`config.mk`:
```
export PLATFORM = ihp-sg13g2
export DESIGN_NAME = uart_tx
export DESIGN_NICKNAME = d
export VERILOG_FILES = /design/src/rtl/uart_tx_pkg.sv /design/src/rtl/uart_tx_fifo.sv /design/src/rtl/uart_tx.sv
export SDC_FILE = /design/constraint.sdc
export NUM_CORES = 1
export LEC_CHECK = 0
export ABC_AREA = 1
export ABC_CLOCK_PERIOD_IN_PS = 3200
export BUFFER_PORTS_ARGS = -buffer_cell sg13g2_buf_2
export CORE_MARGIN = 30
export CORE_UTILIZATION = 30
export CTS_BUF_LIST = sg13g2_buf_4
export CTS_CLUSTER_DIAMETER = 120
export CTS_CLUSTER_SIZE = 5
export DETAILED_ROUTE_END_ITERATION = 16
export HOLD_SLACK_MARGIN = 0.08
export PLACE_DENSITY_LB_ADDON = 0.2
export SLEW_MARGIN = 40
export SYNTH_ARGS = -nofsm -noshare
export SYNTH_HDL_FRONTEND = slang
export SYNTH_HIERARCHICAL = 1
export SYNTH_SLANG_ARGS = --single-unit
```
`constraint.sdc`:
```
create_clock -name clk -period 3.2 [get_ports clk]
set_clock_uncertainty 0.1 [all_clocks]
set_input_delay 0 -clock clk [delete_from_list [all_inputs] [get_ports clk]]
set_output_delay 0 -clock clk [all_outputs]
set_load 0.05 [all_outputs]
```
`src/rtl/uart_tx_pkg.sv`:
```
// uart_tx_pkg: FSM state type and line-level constants shared by the UART transmitter.
package uart_tx_pkg;
  typedef enum logic [2:0] {IDLE, START, DATA, PARITY, STOP} state_e;
  localparam int DATA_BITS = 8;
  localparam logic START_LEVEL = 1'b0;
  localparam logic STOP_LEVEL = 1'b1;
endpackage

```
`src/rtl/uart_tx_fifo.sv`:
```
// uart_tx_fifo: synchronous byte FIFO with occupancy count and a registered full flag.
module uart_tx_fifo #(
  parameter int DEPTH = 16,
  localparam int AW = $clog2(DEPTH)
) (
  input  logic        clk,
  input  logic        resetN,
  input  logic        push,
  input  logic        pop,
  input  logic [7:0]  wdata,
  output logic [7:0]  rdata,
  output logic        full,
  output logic        empty,
  output logic [AW:0] count
);
  logic [7:0] mem_q [DEPTH];
  logic [AW-1:0] wr_q, wr_d, rd_q, rd_d;
  logic [AW:0] count_q, count_d;
  logic full_q, full_d, do_push, do_pop;
  always_comb begin
    do_push = push && !full_q;
    do_pop = pop && count_q != '0;
    wr_d = wr_q + AW'(do_push);
    rd_d = rd_q + AW'(do_pop);
    count_d = count_q + (AW+1)'(do_push) - (AW+1)'(do_pop);
    full_d = count_d == (AW+1)'(DEPTH);
  end
  always_ff @(posedge clk or negedge resetN)
    if (!resetN) begin
      wr_q <= '0;
      rd_q <= '0;
      count_q <= '0;
      full_q <= 1'b0;
    end else begin
      wr_q <= wr_d;
      rd_q <= rd_d;
      count_q <= count_d;
      full_q <= full_d;
    end
  always_ff @(posedge clk)
    if (do_push) mem_q[wr_q] <= wdata;
  assign rdata = mem_q[rd_q];
  assign full = full_q;
  assign empty = count_q == '0;
  assign count = count_q;
endmodule

```
`src/rtl/uart_tx.sv`:
```
// uart_tx: buffered 8N1 UART transmitter; define UART_TX_PARITY_EN to append an even-parity bit.
module uart_tx
  import uart_tx_pkg::*;
#(
  parameter int DELAY_FRAMES = 234,
  parameter int FIFO_DEPTH = 16
) (
  input  logic                         clk,
  input  logic                         resetN,
  input  logic                         txValid,
  input  logic [7:0]                   txData,
  output logic                         txReady,
  output logic                         uartTx,
  output logic                         txBusy,
  output logic [$clog2(FIFO_DEPTH):0]  fifoCount
);
  localparam int BW = $clog2(DELAY_FRAMES);
  state_e state_q, state_d;
  logic [BW-1:0] baud_q, baud_d;
  logic [2:0] bit_q, bit_d;
  logic [7:0] shift_q, shift_d, head;
  logic tx_q, tx_d, pop, full, empty, bit_end;
`ifdef UART_TX_PARITY_EN
  logic par_q, par_d;
`endif
  uart_tx_fifo #(.DEPTH(FIFO_DEPTH)) u_fifo (
    .clk(clk), .resetN(resetN), .push(txValid), .pop(pop), .wdata(txData),
    .rdata(head), .full(full), .empty(empty), .count(fifoCount)
  );
  assign bit_end = baud_q == BW'(DELAY_FRAMES - 1);
  always_comb begin
    state_d = state_q;
    baud_d = baud_q + 1'b1;
    bit_d = bit_q;
    shift_d = shift_q;
    pop = 1'b0;
    case (state_q)
      IDLE: begin
        baud_d = '0;
        bit_d = '0;
        if (!empty) begin
          pop = 1'b1;
          shift_d = head;
          state_d = START;
        end
      end
      START: if (bit_end) begin
        state_d = DATA;
        baud_d = '0;
      end
      DATA: if (bit_end) begin
        baud_d = '0;
        shift_d = shift_q >> 1;
        bit_d = bit_q + 1'b1;
`ifdef UART_TX_PARITY_EN
        if (bit_q == 3'(DATA_BITS - 1)) state_d = PARITY;
`else
        if (bit_q == 3'(DATA_BITS - 1)) state_d = STOP;
`endif
      end
`ifdef UART_TX_PARITY_EN
      PARITY: if (bit_end) begin
        state_d = STOP;
        baud_d = '0;
      end
`endif
      STOP: if (bit_end) begin
        state_d = IDLE;
        baud_d = '0;
      end
      default: state_d = IDLE;
    endcase
`ifdef UART_TX_PARITY_EN
    par_d = pop ? ^head : par_q;
    tx_d = state_d == START ? START_LEVEL : state_d == DATA ? shift_d[0] :
           state_d == PARITY ? par_d : STOP_LEVEL;
`else
    tx_d = state_d == START ? START_LEVEL : state_d == DATA ? shift_d[0] : STOP_LEVEL;
`endif
  end
  // line is registered so the pin never glitches and idles high straight out of reset
  always_ff @(posedge clk or negedge resetN)
    if (!resetN) begin
      state_q <= IDLE;
      baud_q <= '0;
      bit_q <= '0;
      shift_q <= '0;
      tx_q <= STOP_LEVEL;
    end else begin
      state_q <= state_d;
      baud_q <= baud_d;
      bit_q <= bit_d;
      shift_q <= shift_d;
      tx_q <= tx_d;
    end
`ifdef UART_TX_PARITY_EN
  always_ff @(posedge clk or negedge resetN)
    if (!resetN) par_q <= 1'b0;
    else par_q <= par_d;
`endif
  assign uartTx = tx_q;
  assign txReady = !full;
  assign txBusy = state_q != IDLE || !empty;
endmodule

```
==> results of run 1 <==
==> layout make-up <==
class / count / area (µm²) / share of cell area, %
inverter: 78 / 435 / 2.62
timing repair buffer: 122 / 1050 / 6.30
clock buffer: 49 / 711 / 4.29
tie: 128 / 929 / 5.60
clock inverter: 5 / 27.2 / 0.164
sequential: 165 / 8080 / 48.7
multi-input combinational: 616 / 5370 / 32.3
==> Yosys cell counts, drive strengths merged (3+ instances only) <==
library cell	count	area share, %
xor2	3	0.30
nor3	6	0.48
buf	62	3.7
a21oi	58	3.7
nor2b	3	0.19
xnor2	14	1.4
a22oi	6	0.45
dfrbpq	165	56
nand2	215	11
inv	78	3.0
and2	6	0.38
nor2	35	2.0
o21ai	180	11
nand3	72	4.5
nand2b	16	1.1
==> worst max path at each step <==
stage / startpoint / to / slack [ns] / cells after the start
final: u_fifo/count[1]$_DFF_PN0_ / u_fifo/full$_DFF_PN0_ / 1.41 / 11
after global routing: u_fifo/count[1]$_DFF_PN0_ / u_fifo/full$_DFF_PN0_ / 1.23 / 11
after floorplan: u_fifo/count[1]$_DFF_PN0_ / u_fifo/full$_DFF_PN0_ / 1.43 / 14
after detailed placement: u_fifo/count[1]$_DFF_PN0_ / u_fifo/full$_DFF_PN0_ / 1.43 / 11
after CTS: u_fifo/count[1]$_DFF_PN0_ / u_fifo/full$_DFF_PN0_ / 1.41 / 11
after global placement: u_fifo/count[1]$_DFF_PN0_ / u_fifo/full$_DFF_PN0_ / 1.45 / 11
==> per-layer routing <==
metal | up-vias | part of all wire [%] | track usage [%]
Metal5 | - | 0 | 0
Metal4 | 0 | 1.6 | 0
Metal3 | 62 | 47 | 8.76
Metal2 | 2871 | 51 | 11.6
Metal1 | 3499 | - | -
==> power groups by stage <==
stage          combinational, W  clock [W]  sequential (W)
4_1_cts                 0.00109    0.00112         0.00420
5_1_grt                 0.00125    0.00121         0.00425
6_report                0.00108    0.00109         0.00419
3_5_place_dp            0.00107          0         0.00423
3_3_place_gp            0.00106          0         0.00423
2_1_floorplan          0.000827          0         0.00415
==> logic make-up (layout without fill, tap and decap cells) <==
group / count (synthesis) / after routing / synth area share, %
compound gates: 244 / 244 / 15.5
xor+xnor: 17 / 17 / 1.71
buf+inv: 140 / 254 / 6.76
flops: 165 / 165 / 56.0
other cells: 1 / 128 / 0.0503
simple gates: 355 / 355 / 20.0
==> flip-flops by register name (all words and copies together), names as in the netlist <==
| signal | count |
|---|---|
| u_fifo/rd_q | 4 |
| u_fifo/count | 5 |
| baud_q | 8 |
| u_fifo/full | 1 |
| state_q | 3 |
| uartTx | 1 |
| shift_q | 8 |
| bit_q | 3 |
| u_fifo/mem_q | 128 |
| u_fifo/wr_q | 4 |
==> metrics by stage <==
stage          total power (W)  cell area (µm²)  instances  util, %
4_1_cts                0.00641            16600       1162     35.2
5_1_grt                0.00671            16600       1163     35.2
3_3_place_gp           0.00530            15600       1095     33.1
6_report               0.00636            16600       1163     35.2
2_1_floorplan          0.00498            15400       1049        -
3_5_place_dp           0.00531            15600       1095     33.1
==> worst min-delay path, stage by stage <==
cell and delay (ns):
dlygate4sd3_1 0.36, buf_2 0.07, inv_1 0.07, o21ai_1 0.07
==> placed cells by master (no fill, tap or decap), drive strengths merged <==
cell type | netlist | layout
nand4 | 1 | 1
nand2b | 16 | 16
dlygate4sd3 | 0 | 14
and2 | 6 | 6
xor2 | 3 | 3
dfrbpq | 165 | 165
nand3 | 72 | 72
nor2b | 3 | 3
xnor2 | 14 | 14
a22oi | 6 | 6
o21ai | 180 | 180
buf | 62 | 157
nand2 | 215 | 215
nor3 | 6 | 6
inv | 78 | 83
a21oi | 58 | 58
nor2 | 35 | 35
or4 | 1 | 1
tiehi | 1 | 128
==> flow_summary.rst, run 1 <==
.. list-table::
   :header-rows: 1

   * - Metric
     - Value
   * - Post-route minimum period
     - 1.79 ns
   * - Worst Path Class, Setup
     - reg -> reg
   * - Fill cell instance count of the final layout
     - around 3100
   * - Avg WL per Cell
     - 24.9 µm
   * - Max-slew violation count
     - 0
   * - Depth of the worst register-to-register path
     - 11
   * - Metal4 layer wire length in the routed design
     - 471 µm
   * - Gate count of the mapped netlist
     - 922
   * - Remaining max-slew budget at the tightest pin
     - 85.6%
   * - Total congestion overflow
     - 0
   * - Fraction of the yosys area taken by sequential cells
     - 56.0%
   * - Chip Width
     - about 280 µm
   * - Post-CTS setup buffers
     - 0
   * - Number of distinct library cell variants in the gate-level netlist after synthesis
     - 29
   * - Class of the tightest hold or removal check
     - in -> reg
   * - Clock root buffer
     - buf_4
   * - Metal2 WL
     - 14.8 mm
   * - Via density
     - 5.53
   * - Final ANT Viol Nets
     - 0
   * - Sequential group share of total power
     - between 60 and 70%
   * - Critical Path Fanout Max
     - 7
   * - Count of pins on the block boundary
     - 19
   * - Total detailed-routing wirelength
     - 29.0 mm
   * - Main synth FF type
     - dfrbpq_1
   * - Ant. Diodes
     - 0
   * - Number of well taps
     - 0
   * - Most frequent CP cell
     - nor2_2
   * - Post-layout nets
     - 1171
   * - Layout overhead on the synthesized area
     - 15.0%
   * - Setup Total Neg Slack
     - 0 ns
   * - Violations in the final reports
     - max-fanout violations
   * - TritonCTS buffer count
     - 49
   * - Share of post-route cells with drive strength above 1
     - 8.68%
   * - Post-synthesis register bit count
     - 165
   * - Slew at the pin with the worst max-slew slack
     - 0.361 ns
   * - Endpoint of the worst hold path
     - u_fifo/mem_q[8][6]$_DFFE_PP_
   * - RSZ-0062 raised after global routing
     - no
   * - Worst EP arrival
     - 1.96 ns
   * - Max-fanout violation count
     - 1
   * - Pwr per Cell Area
     - roughly 380 nW/µm²
   * - Crit-path max cell delay
     - approximately 0.28 ns
   * - Pre-CTS setup slack
     - 1.43 ns
   * - Max-capacitance violation count
     - 0
   * - Launch point of the worst hold path
     - txData[6]
   * - Critical path's top delay family
     - simple AND/OR/NAND/NOR gates
   * - Core area
     - roughly 47000 µm²
   * - Overall fraction of global-route tracks in use
     - 5.02%
   * - Switching power total
     - 0.00148 W
   * - Internal power
     - 0.00488 W
   * - Clock transition time at the flip-flop clock pins of the worst setup and hold paths
     - roughly 0.04 ns
   * - Hold Vio Cnt, Final
     - 0
   * - Critical-path cell list
     - nor2_2 > nand3_1 > inv_1 > nor2_2 > nand3_1 > a21oi_2 > nand4_1 > nand2_1 > nand2_2 > xnor2_1 > nor2_2
   * - DP HPWL
     - between 20 and 25 mm
   * - Sw Ratio
     - 23.2%
   * - Internal reg-to-reg setup slack
     - around 1.4 ns
   * - Number of DRC violations after detailed-routing iteration 0
     - between 200 and 300
   * - Total clock sinks
     - 165
   * - Clock power frac
     - 17.2%
   * - Starting utilization of the core area
     - a little under a third
   * - Status
     - finished, violations left
   * - Final setup vio count
     - 0
   * - Floorplan die area
     - between 70000 and 80000 µm²
   * - Global-route wire length before repair
     - 45.0 mm
   * - Worst hold path stage count
     - 4
   * - Critical path's slowest cell
     - nand3_1
   * - YS warnings
     - 4
   * - Combinational cell fraction of total power
     - 17.0%
   * - Combined area of all synthesized cells
     - 14400 µm²
   * - Antenna violations before repair
     - 0
   * - Detailed-route DRC error count
     - 0
   * - Maximum level of the CTS H-tree
     - 5
   * - Number of iterations in the first detailed-routing pass
     - 4
   * - Die height
     - 279 µm
   * - Final-layout worst hold slack
     - 0.127 ns
   * - Quantity of hold-fixing buffers added after cts
     - 13
   * - Leakage power figure
     - 1950 nW
   * - Maximum achievable frequency
     - around 560 MHz
   * - Worst endpoint required time
     - 3.37 ns
   * - Post-CTS sizing
     - 0
   * - Critical R2R Capture
     - u_fifo/full$_DFF_PN0_
   * - Number of global-route vias before repair
     - 6860
   * - Clock tree from TritonCTS
     - done
   * - Setup WS post-layout
     - 1.41 ns
   * - Clock latency on the worst-skew pair
     - 0.39 ns
   * - Weighted congestion reported at the end of routability-driven placement
     - 0.466
   * - Period Utilization, post-route
     - between 50% and 60%
   * - Max IR drop VDD
     - 0.00519 V
   * - Worst path bufs/invs
     - 1
   * - Mean area per synthesized cell
     - 15.7 µm²
   * - Routed vias
     - 6432
   * - Metal3 wire length
     - between 10 and 15 mm
   * - Worst R2R Start
     - u_fifo/count[1]$_DFF_PN0_
   * - Maximum number of pins on one net before global-route repair
     - 17
   * - PortBufs
     - 18
   * - Type of origin of the critical path
     - flip-flop
   * - Count of standard-cell rows
     - 57
   * - Buffers from clock root to sink, at most
     - 3
   * - Kind of end point of the critical path
     - flip-flop
Power figures use the tool's default switching activity.
==> run 2, diff against run 1 <==
--- a/config.mk
+++ b/config.mk
@@ -5,8 +5,8 @@
 export SDC_FILE = /design/constraint.sdc
 export NUM_CORES = 1
 export LEC_CHECK = 0
-export ABC_AREA = 1
-export ABC_CLOCK_PERIOD_IN_PS = 3200
+export ABC_AREA = 0
+export ABC_CLOCK_PERIOD_IN_PS = 1600
 export BUFFER_PORTS_ARGS = -buffer_cell sg13g2_buf_2
 export CORE_MARGIN = 30
 export CORE_UTILIZATION = 30
==> constraint.sdc (replaced) <==
create_clock -name clk -period 1.6 [get_ports clk]
set_clock_uncertainty 0.1 [all_clocks]
set_input_delay 0 -clock clk [delete_from_list [all_inputs] [get_ports clk]]
set_output_delay 0 -clock clk [all_outputs]
set_load 0.05 [all_outputs]
==> run 2 against run 1 <==
The flow still finishes with violations (max-fanout violations). Critical path depth shrank 2. Via count is 26% lower. Final area shrank 0.80%. Cell count fell by 31%. Wire length is 10% lower. Hold slack worse by 0.0032 ns. Sequential power rose by 100%. Largest cell class unchanged. Largest power group unchanged. Highest routed layer is now Metal5.
==> flow_summary.rst, run 2 <==
.. list-table::
   :header-rows: 1

   * - Metric
     - Value
   * - Share of post-route cells with drive strength above 1
     - 13.9% (+5.3 points)
   * - Violations in the final reports
     - max-fanout violations
   * - Clock root buffer
     - buf_4
   * - DP HPWL
     - 18.5 mm (-17%)
   * - Combined area of all synthesized cells
     - 14200 µm² (-1.3%)
   * - Worst EP arrival
     - 1.73 ns (-0.23 ns)
   * - Remaining max-slew budget at the tightest pin
     - 86.8% (+1.2 points)
   * - RSZ-0062 raised after global routing
     - yes
   * - TritonCTS buffer count
     - 49 (unchanged)
   * - Reg with most FFs
     - u_fifo/mem_q
   * - Layout Cells excl Fill
     - 803 (-31%)
   * - Leakage power figure
     - 1990 nW (+1.8%)
   * - Worst endpoint required time
     - 1.77 ns (-1.60 ns)
   * - Clock latency on the worst-skew pair
     - 0.40 ns (about the same)
   * - Max-slew violation count
     - 0 (unchanged)
   * - Total congestion overflow
     - 0 (unchanged)
   * - Slew at the pin with the worst max-slew slack
     - 0.331 ns (-0.0306 ns)
   * - Most common cell after layout, fill and taps aside
     - dfrbpq_1
   * - Max-fanout violation count
     - 1 (unchanged)
   * - Die height
     - 278 µm (-0.51%)
   * - Critical Path Fanout Max
     - 7 (unchanged)
   * - Fraction of the yosys area taken by sequential cells
     - 56.7% (+0.74 points)
   * - Number of global-route vias before repair
     - 5378 (-22%)
   * - Metal2 WL
     - 13.9 mm (-6.4%)
   * - Global-route wire length before repair
     - 39.4 mm (-12%)
   * - Buffers from clock root to sink, at most
     - 3 (unchanged)
   * - Main synth FF type
     - dfrbpq_1
   * - Max-capacitance violation count
     - 0 (unchanged)
   * - Largest registers in the final layout
     - u_fifo/mem_q (128), baud_q (8), shift_q (8)
   * - Number of DRC violations after detailed-routing iteration 0
     - 152 (-41%)
   * - Metal3 wire length
     - 11.5 mm (-16%)
   * - Core utilization of the finished layout
     - 35.1% (-0.050 points)
   * - Max FFs per register
     - 128 (unchanged)
   * - Maximum number of pins on one net before global-route repair
     - 17 (unchanged)
   * - # placed instances
     - 727 (-34%)
   * - Worst Path Class, Setup
     - reg -> reg
   * - Post-synthesis register bit count
     - 165 (unchanged)
   * - Post-layout nets
     - 809 (-31%)
   * - Cell type contributing the most total cell area after synthesis
     - dfrbpq_1
   * - Core area
     - 46800 µm² (-0.66%)
   * - Clock transition time at the flip-flop clock pins of the worst setup and hold paths
     - 0.04 ns (about the same)
   * - Type of origin of the critical path
     - flip-flop
   * - Chip Width
     - 278 µm (-0.51%)
   * - Final-layout worst hold slack
     - 0.124 ns (-0.00318 ns)
   * - Layout overhead on the synthesized area
     - 15.6%
   * - Overall Power
     - 0.0132 W (+110%)
   * - Hold Vio Cnt, Final
     - 0 (unchanged)
   * - Class of the tightest hold or removal check
     - in -> reg
   * - Mean area per synthesized cell
     - 25.3 µm² (+61%)
   * - Top metal layer carrying routed signals
     - Metal5
   * - Kind of end point of the critical path
     - flip-flop
   * - Maximum level of the CTS H-tree
     - 5 (unchanged)
   * - Clock tree from TritonCTS
     - done
   * - Floorplan die area
     - 77200 µm² (-1.0%)
   * - Count of standard-cell rows
     - 57 (unchanged)
   * - Via density
     - 5.91 (+6.8%)
   * - Footprint of the multi-input gates
     - 5520 µm² (+2.9%)
   * - YS warnings
     - 4 (unchanged)
   * - Maximum achievable frequency
     - 644 MHz (+15%)
   * - Setup Total Neg Slack
     - 0 ns (unchanged)
   * - Antenna violations before repair
     - 0 (unchanged)
   * - Highest-count cells in the layout ignoring fill and taps
     - dfrbpq_1, mux2_1, tiehi
   * - Number of well taps
     - 0 (unchanged)
   * - Weighted congestion reported at the end of routability-driven placement
     - 0.478 (+2.5%)
   * - Number of distinct library cell variants in the gate-level netlist after synthesis
     - 33 (+14%)
   * - Biggest area contributors in the synthesized netlist
     - dfrbpq_1, mux2_1, mux4_1
   * - Synth top area share
     - 56.7% (+0.74 points)
   * - Sequential cell area
     - 8090 µm² (+0.11%)
   * - Avg WL per Cell
     - 32.3 µm (+30%)
   * - Starting utilization of the core area
     - 30.4% (-0.20 points)
   * - Pwr per Cell Area
     - 804 nW/µm² (+110%)
   * - Final ANT Viol Nets
     - 0 (unchanged)
   * - Status
     - finished, violations left
   * - Count of pins on the block boundary
     - 19 (unchanged)
   * - Max IR drop VDD
     - 0.00624 V (+20%)
   * - Number of iterations in the first detailed-routing pass
     - 4 (unchanged)
   * - Total clock sinks
     - 165 (unchanged)
   * - PortBufs
     - 18 (unchanged)
   * - Most repeated cell in the gate-level netlist after synthesis
     - dfrbpq_1
   * - List of most frequent post-synthesis cells
     - dfrbpq_1, mux2_1, mux4_1, nand2_1, nor2_1
   * - Post-route minimum period
     - 1.55 ns (-0.235 ns)
   * - Overall fraction of global-route tracks in use
     - 4.54% (-0.48 points)
   * - Detailed-route DRC error count
     - 0 (unchanged)
   * - Metal4 layer wire length in the routed design
     - 459 µm (-2.5%)
   * - Fill cell instance count of the final layout
     - 2906 (-7.7%)
   * - Gate count of the mapped netlist
     - 564 (-39%)
   * - Period Utilization, post-route
     - 97.0% (+41 points)
   * - Ant. Diodes
     - 0 (unchanged)
   * - Routed vias
     - 4745 (-26%)
   * - Total detailed-routing wirelength
     - 25.9 mm (-10%)
   * - Final setup vio count
     - 0 (unchanged)
-- run 2: cell types whose count changed in the layout (fill, tap and decap cells not counted), moves of 43 or more --
cell and change:
a21oi_1 -51, buf_1 -43, inv_1 -63, mux2_1 +131
nand2_1 -170, nand3_1 -61, o21ai_1 -169
-- run 2: timing repair --
item	4_1_cts	5_1_grt
endpoints found under the setup margin	0	10
hold buffers	15	3
setup buffers	0	2
gates resized for setup	0	3
endpoints found under the hold margin	168	6
-- run 2: worst paths after layout --
check                                           from                           end  slack [ns]  depth (start not counted)
setup / recovery           u_fifo/count[2]$_DFF_PN0_         u_fifo/full$_DFF_PN0_        0.05                          9
min in group asynchronous                     resetN          bit_q[2]$_DFFE_PN0P_        0.47                          3
setup reg to reg           u_fifo/count[2]$_DFF_PN0_         u_fifo/full$_DFF_PN0_        0.05                          9
hold / removal                             txData[5]  u_fifo/mem_q[6][5]$_DFFE_PP_        0.12                          3
max in group asynchronous                     resetN      u_fifo/wr_q[0]$_DFF_PN0_        0.51                          5
hold reg to reg               shift_q[2]$_DFFE_PN0P_        shift_q[2]$_DFFE_PN0P_        0.19                          2
-- run 2: cells by family after synthesis --
| logic type | synth area share, % |
|---|---|
| buffers and inverters | 4.60 |
| other | 0.0510 |
| multiplexers | 27.4 |
| flip-flops | 56.7 |
| AO/OA/AOI/OAI | 2.07 |
| XOR/XNOR | 2.14 |
| AND/OR/NAND/NOR | 7.01 |
-- run 2: stage by stage --
stage	area [µm²]	setup WS [ns]
floorplan	15200	-0.129
global placement	15400	0.0903
detailed placement	15400	0.0423
CTS	16400	0.0177
global route	16500	-0.0551
finish	16500	0.0481
-- run 2: critical path: stages (launching register included) --
cell      delay [ns]
dfrbpq_2        0.23
or3_1           0.16
nor2b_2         0.06
nor4_2          0.17
nor2b_2         0.16
nand3_1         0.09
and3_2          0.15
mux2_1          0.15
or2_1           0.12
a21oi_2         0.05
-- run 2: area by class of cell --
class | instances | area share [%]
Clock inverter | 7 | 0.231
Sequential cell | 165 | 49.2
Multi-Input combinational cell | 334 | 33.5
Inverter | 9 | 0.298
Clock buffer | 49 | 4.32
Timing Repair Buffer | 111 | 6.82
Tie cell | 128 | 5.64
-- run 2: routing by layer --
layer   up-vias  global-route usage, %
Metal5        -                      0
Metal4        2                  0.189
Metal3       50                   7.50
Metal2     2175                   10.8
Metal1     2518                      -
-- run 2: where the power goes --
group	internal, W	switching [W]
clock	0.00113	0.00103
sequential	0.00784	0.000624
combinational	0.00160	0.000997
total	0.0106	0.00265
==> run 3, diff against run 2 <==
--- a/config.mk
+++ b/config.mk
@@ -19,5 +19,4 @@
 export SLEW_MARGIN = 40
 export SYNTH_ARGS = -nofsm -noshare
 export SYNTH_HDL_FRONTEND = slang
-export SYNTH_HIERARCHICAL = 1
 export SYNTH_SLANG_ARGS = --single-unit
==> run 3 against run 2 <==
The run still ends with max-fanout violations unresolved. Critical path depth down 3. Cell count rose by 5.1%. Sequential cell count stayed put. First-iteration DRC count up 33%. Highest routed layer is now Metal4. Combinational power fell by 7%. Area after synthesis rose by 2.5%.
==> flow_summary.rst, run 3 <==
.. list-table::
   :header-rows: 1

   * - Metric
     - Value
   * - Status
     - finished, violations left
   * - Violations in the final reports
     - max-fanout violations
   * - Final-layout worst hold slack
     - 0.114 ns (-0.00953 ns)
   * - Slew at the pin with the worst max-slew slack
     - 0.336 ns (+0.00547 ns)
   * - Leakage power figure
     - 2070 nW (+4.1%)
   * - Synth top area share
     - 55.4% (-1.4 points)
   * - Main synth FF type
     - dfrbpq_1
   * - Most common cell after layout, fill and taps aside
     - dfrbpq_1
   * - Starting utilization of the core area
     - 30.2% (-0.18 points)
   * - Internal power
     - 0.0105 W (-1.2%)
   * - Core utilization of the finished layout
     - 34.3% (-0.85 points)
   * - Worst Path Class, Setup
     - reg -> reg
   * - Final ANT Viol Nets
     - 0 (unchanged)
   * - Footprint of the multi-input gates
     - 5750 µm² (+4.1%)
   * - Post-CTS sizing
     - 0 (unchanged)
   * - Total congestion overflow
     - 0 (unchanged)
   * - RSZ-0062 raised after global routing
     - no
   * - Routed vias
     - 4948 (+4.3%)
   * - Floorplan die area
     - 78700 µm² (+2.0%)
   * - Count of standard-cell rows
     - 58 (+1.8%)
   * - Period Utilization, post-route
     - 89.9% (-7.1 points)
   * - Sequential group share of total power
     - 64.9% (+0.9 points)
   * - Ant. Diodes
     - 0 (unchanged)
   * - Fraction of the yosys area taken by sequential cells
     - 55.4% (-1.4 points)
   * - Sw Ratio
     - 19.7% (-0.37 points)
   * - DP Area
     - 15600 µm² (+1.0%)
   * - Clock root buffer
     - buf_4
   * - Combined area of all synthesized cells
     - 14600 µm² (+2.5%)
   * - Crit-path max cell delay
     - 0.25 ns (+0.02 ns)
   * - Setup Total Neg Slack
     - 0 ns (unchanged)
   * - Buffers from clock root to sink, at most
     - 3 (unchanged)
   * - Via density
     - 5.86 (-0.79%)
   * - Biggest area contributors in the synthesized netlist
     - dfrbpq_1, mux2_1, mux4_1
   * - Maximum level of the CTS H-tree
     - 5 (unchanged)
   * - Metal4 layer wire length in the routed design
     - 309 µm (-33%)
   * - TritonCTS buffer count
     - 49 (unchanged)
   * - Post-layout nets
     - 852 (+5.3%)
   * - Weighted congestion reported at the end of routability-driven placement
     - 0.471 (-1.5%)
   * - Maximum number of pins on one net before global-route repair
     - 17 (unchanged)
   * - PortBufs
     - 18 (unchanged)
   * - Cell type contributing the most total cell area after synthesis
     - dfrbpq_1
   * - Critical path's slowest cell
     - nor4_2
   * - Pwr per Cell Area
     - 786 nW/µm² (-2.2%)
   * - Clock power frac
     - 16.5% (about the same)
   * - Worst endpoint required time
     - 1.75 ns (-0.02 ns)
   * - Metal3 wire length
     - 11.8 mm (+2.2%)
   * - Overall fraction of global-route tracks in use
     - 4.35% (-0.19 points)
   * - Worst path bufs/invs
     - 1 (+1)
   * - Reg with most FFs
     - u_fifo.mem_q
   * - Max-capacitance violation count
     - 0 (unchanged)
   * - Mean area per synthesized cell
     - 23.5 µm² (-6.9%)
   * - Core area
     - 48300 µm² (+3.1%)
   * - Layout Cells excl Fill
     - 844 (+5.1%)
   * - DP HPWL
     - 19.0 mm (+2.5%)
   * - List of most frequent post-synthesis cells
     - dfrbpq_1, mux2_1, o21ai_1, nor2_1, buf_2
   * - Clock tree from TritonCTS
     - done
   * - Metal2 WL
     - 13.1 mm (-5.3%)
   * - Max-fanout violation count
     - 1 (unchanged)
   * - Die height
     - 281 µm (+0.97%)
   * - Count of pins on the block boundary
     - 19 (unchanged)
   * - Share of post-route cells with drive strength above 1
     - 11.7% (-2.2 points)
   * - Worst EP arrival
     - 1.59 ns (-0.14 ns)
   * - Number of well taps
     - 0 (unchanged)
   * - Total detailed-routing wirelength
     - 25.2 mm (-2.7%)
   * - Chip Width
     - 281 µm (+0.97%)
   * - Post-synthesis register bit count
     - 165 (unchanged)
   * - Max FFs per register
     - 128 (unchanged)
   * - Gate count of the mapped netlist
     - 621 (+10%)
   * - Max-slew violation count
     - 0 (unchanged)
   * - Clock transition time at the flip-flop clock pins of the worst setup and hold paths
     - 0.04 ns (about the same)
   * - YS warnings
     - 1 (-3)
   * - Remaining max-slew budget at the tightest pin
     - 86.6% (-0.22 points)
   * - Combinational cell fraction of total power
     - 18.6% (-1.1 points)
   * - Critical-path cell list
     - or2_1 > nor4_2 > buf_1 > nand4_1 > o21ai_1 > nor2b_1
   * - Antenna violations before repair
     - 0 (unchanged)
   * - Type of origin of the critical path
     - flip-flop
   * - Kind of end point of the critical path
     - flip-flop
   * - # placed instances
     - 773 (+6.3%)
   * - Number of DRC violations after detailed-routing iteration 0
     - 202 (+33%)
   * - Max IR drop VDD
     - 0.00808 V (+29%)
   * - Fin area
     - 16600 µm² (+0.59%)
   * - Number of global-route vias before repair
     - 5396 (+0.33%)
   * - Total clock sinks
     - 165 (unchanged)
   * - Number of iterations in the first detailed-routing pass
     - 5 (+1)
   * - Hold Vio Cnt, Final
     - 0 (unchanged)
   * - Class of the tightest hold or removal check
     - in -> reg
   * - Sequential cell area
     - 8080 µm² (-0.11%)
   * - Post-route minimum period
     - 1.44 ns (-0.113 ns)
   * - Highest-count cells in the layout ignoring fill and taps
     - dfrbpq_1, mux2_1, tiehi
   * - Detailed-route DRC error count
     - 0 (unchanged)
   * - Switching power total
     - 0.00256 W (-3.5%)
   * - Critical path's top delay family
     - simple AND/OR/NAND/NOR gates
   * - Largest registers in the final layout
     - u_fifo.mem_q (128), baud_q (8), shift_q (8)
   * - Most repeated cell in the gate-level netlist after synthesis
     - dfrbpq_1
   * - Fill cell instance count of the final layout
     - 3029 (+4.2%)
   * - Critical Path Fanout Max
     - 7 (unchanged)
   * - Clock latency on the worst-skew pair
     - 0.39 ns (about the same)
   * - Global-route wire length before repair
     - 38.7 mm (-1.9%)
   * - Avg WL per Cell
     - 29.9 µm (-7.4%)
   * - Number of distinct library cell variants in the gate-level netlist after synthesis
     - 38 (+15%)
   * - Maximum achievable frequency
     - 695 MHz (+7.9%)
   * - Layout overhead on the synthesized area
     - 13.4%
   * - Final setup vio count
     - 0 (unchanged)
run 3: through the flow:
stage | power, W | worst slack [ns]
finish | 0.0130 | 0.161
floorplan | 0.0103 | 0.233
detailed placement | 0.0109 | 0.107
CTS | 0.0131 | 0.0924
global placement | 0.0108 | 0.131
global route | 0.0136 | 0.0499
run 3: power groups by stage:
stage | Combinational, W | Sequential [W] | Clock [W]
floorplan | 0.00194 | 0.00834 | 0
global placement | 0.00236 | 0.00847 | 0
detailed placement | 0.00241 | 0.00853 | 0
CTS | 0.00244 | 0.00846 | 0.00219
global route | 0.00265 | 0.00858 | 0.00238
finish | 0.00242 | 0.00844 | 0.00215
run 3: metal layers:
layer   GRT usage [%]  vias to the layer above  share of wire, %
Metal1              -                     2662                 -
Metal2           10.1                     2247                52
Metal3           7.49                       39                47
Metal4              0                        0               1.2
Metal5              0                        -                 0
run 3: cells by family after synthesis:
logic type	after synthesis	share of synthesized area (%)
muxes	178	25.8
DFF	165	55.4
and+or+nand+nor	133	8.34
buffers and inverters	76	5.22
AOI/OAI and AO/OA	50	3.43
xor gates and xnor gates	18	1.79
other	1	0.0497
run 3: tightest hold or removal path, delay by kind of cell:
| kind | cells | cell delay, ns |
|---|---|---|
| buf+inv | 2 | 0.44 |
| mux | 1 | 0.10 |
run 3: worst paths after layout:
path	start	endpoint	slack (ns)	cells after the start
min	txData[2]	u_fifo.mem_q[4][2]$_DFFE_PP_	0.11	3
min in group asynchronous	resetN	state_q[0]$_DFF_PN0_	0.14	2
max in group asynchronous	resetN	u_fifo.rd_q[0]$_DFF_PN0_	0.77	4
max reg2reg	baud_q[4]$_DFF_PN0_	state_q[2]$_DFF_PN0_	0.16	6
max	baud_q[4]$_DFF_PN0_	state_q[2]$_DFF_PN0_	0.16	6
min reg2reg	shift_q[7]$_DFFE_PN0P_	shift_q[7]$_DFFE_PN0P_	0.21	2
run 3: final cells by class:
type	count	area share, %
timing repair buffer	105	5.99
multi-input combinational	379	34.7
tie	128	5.61
sequential	165	48.8
inverter	13	0.427
clock inverter	5	0.164
clock buffer	49	4.29
run 3: repair_timing:
| action | in CTS | in global routing |
|---|---|---|
| setup endpoints to repair | 0 | 1 |
| setup buffers | 0 | 3 |
| hold buffers | 11 | 3 |
| endpoints found under the hold margin | 156 | 4 |
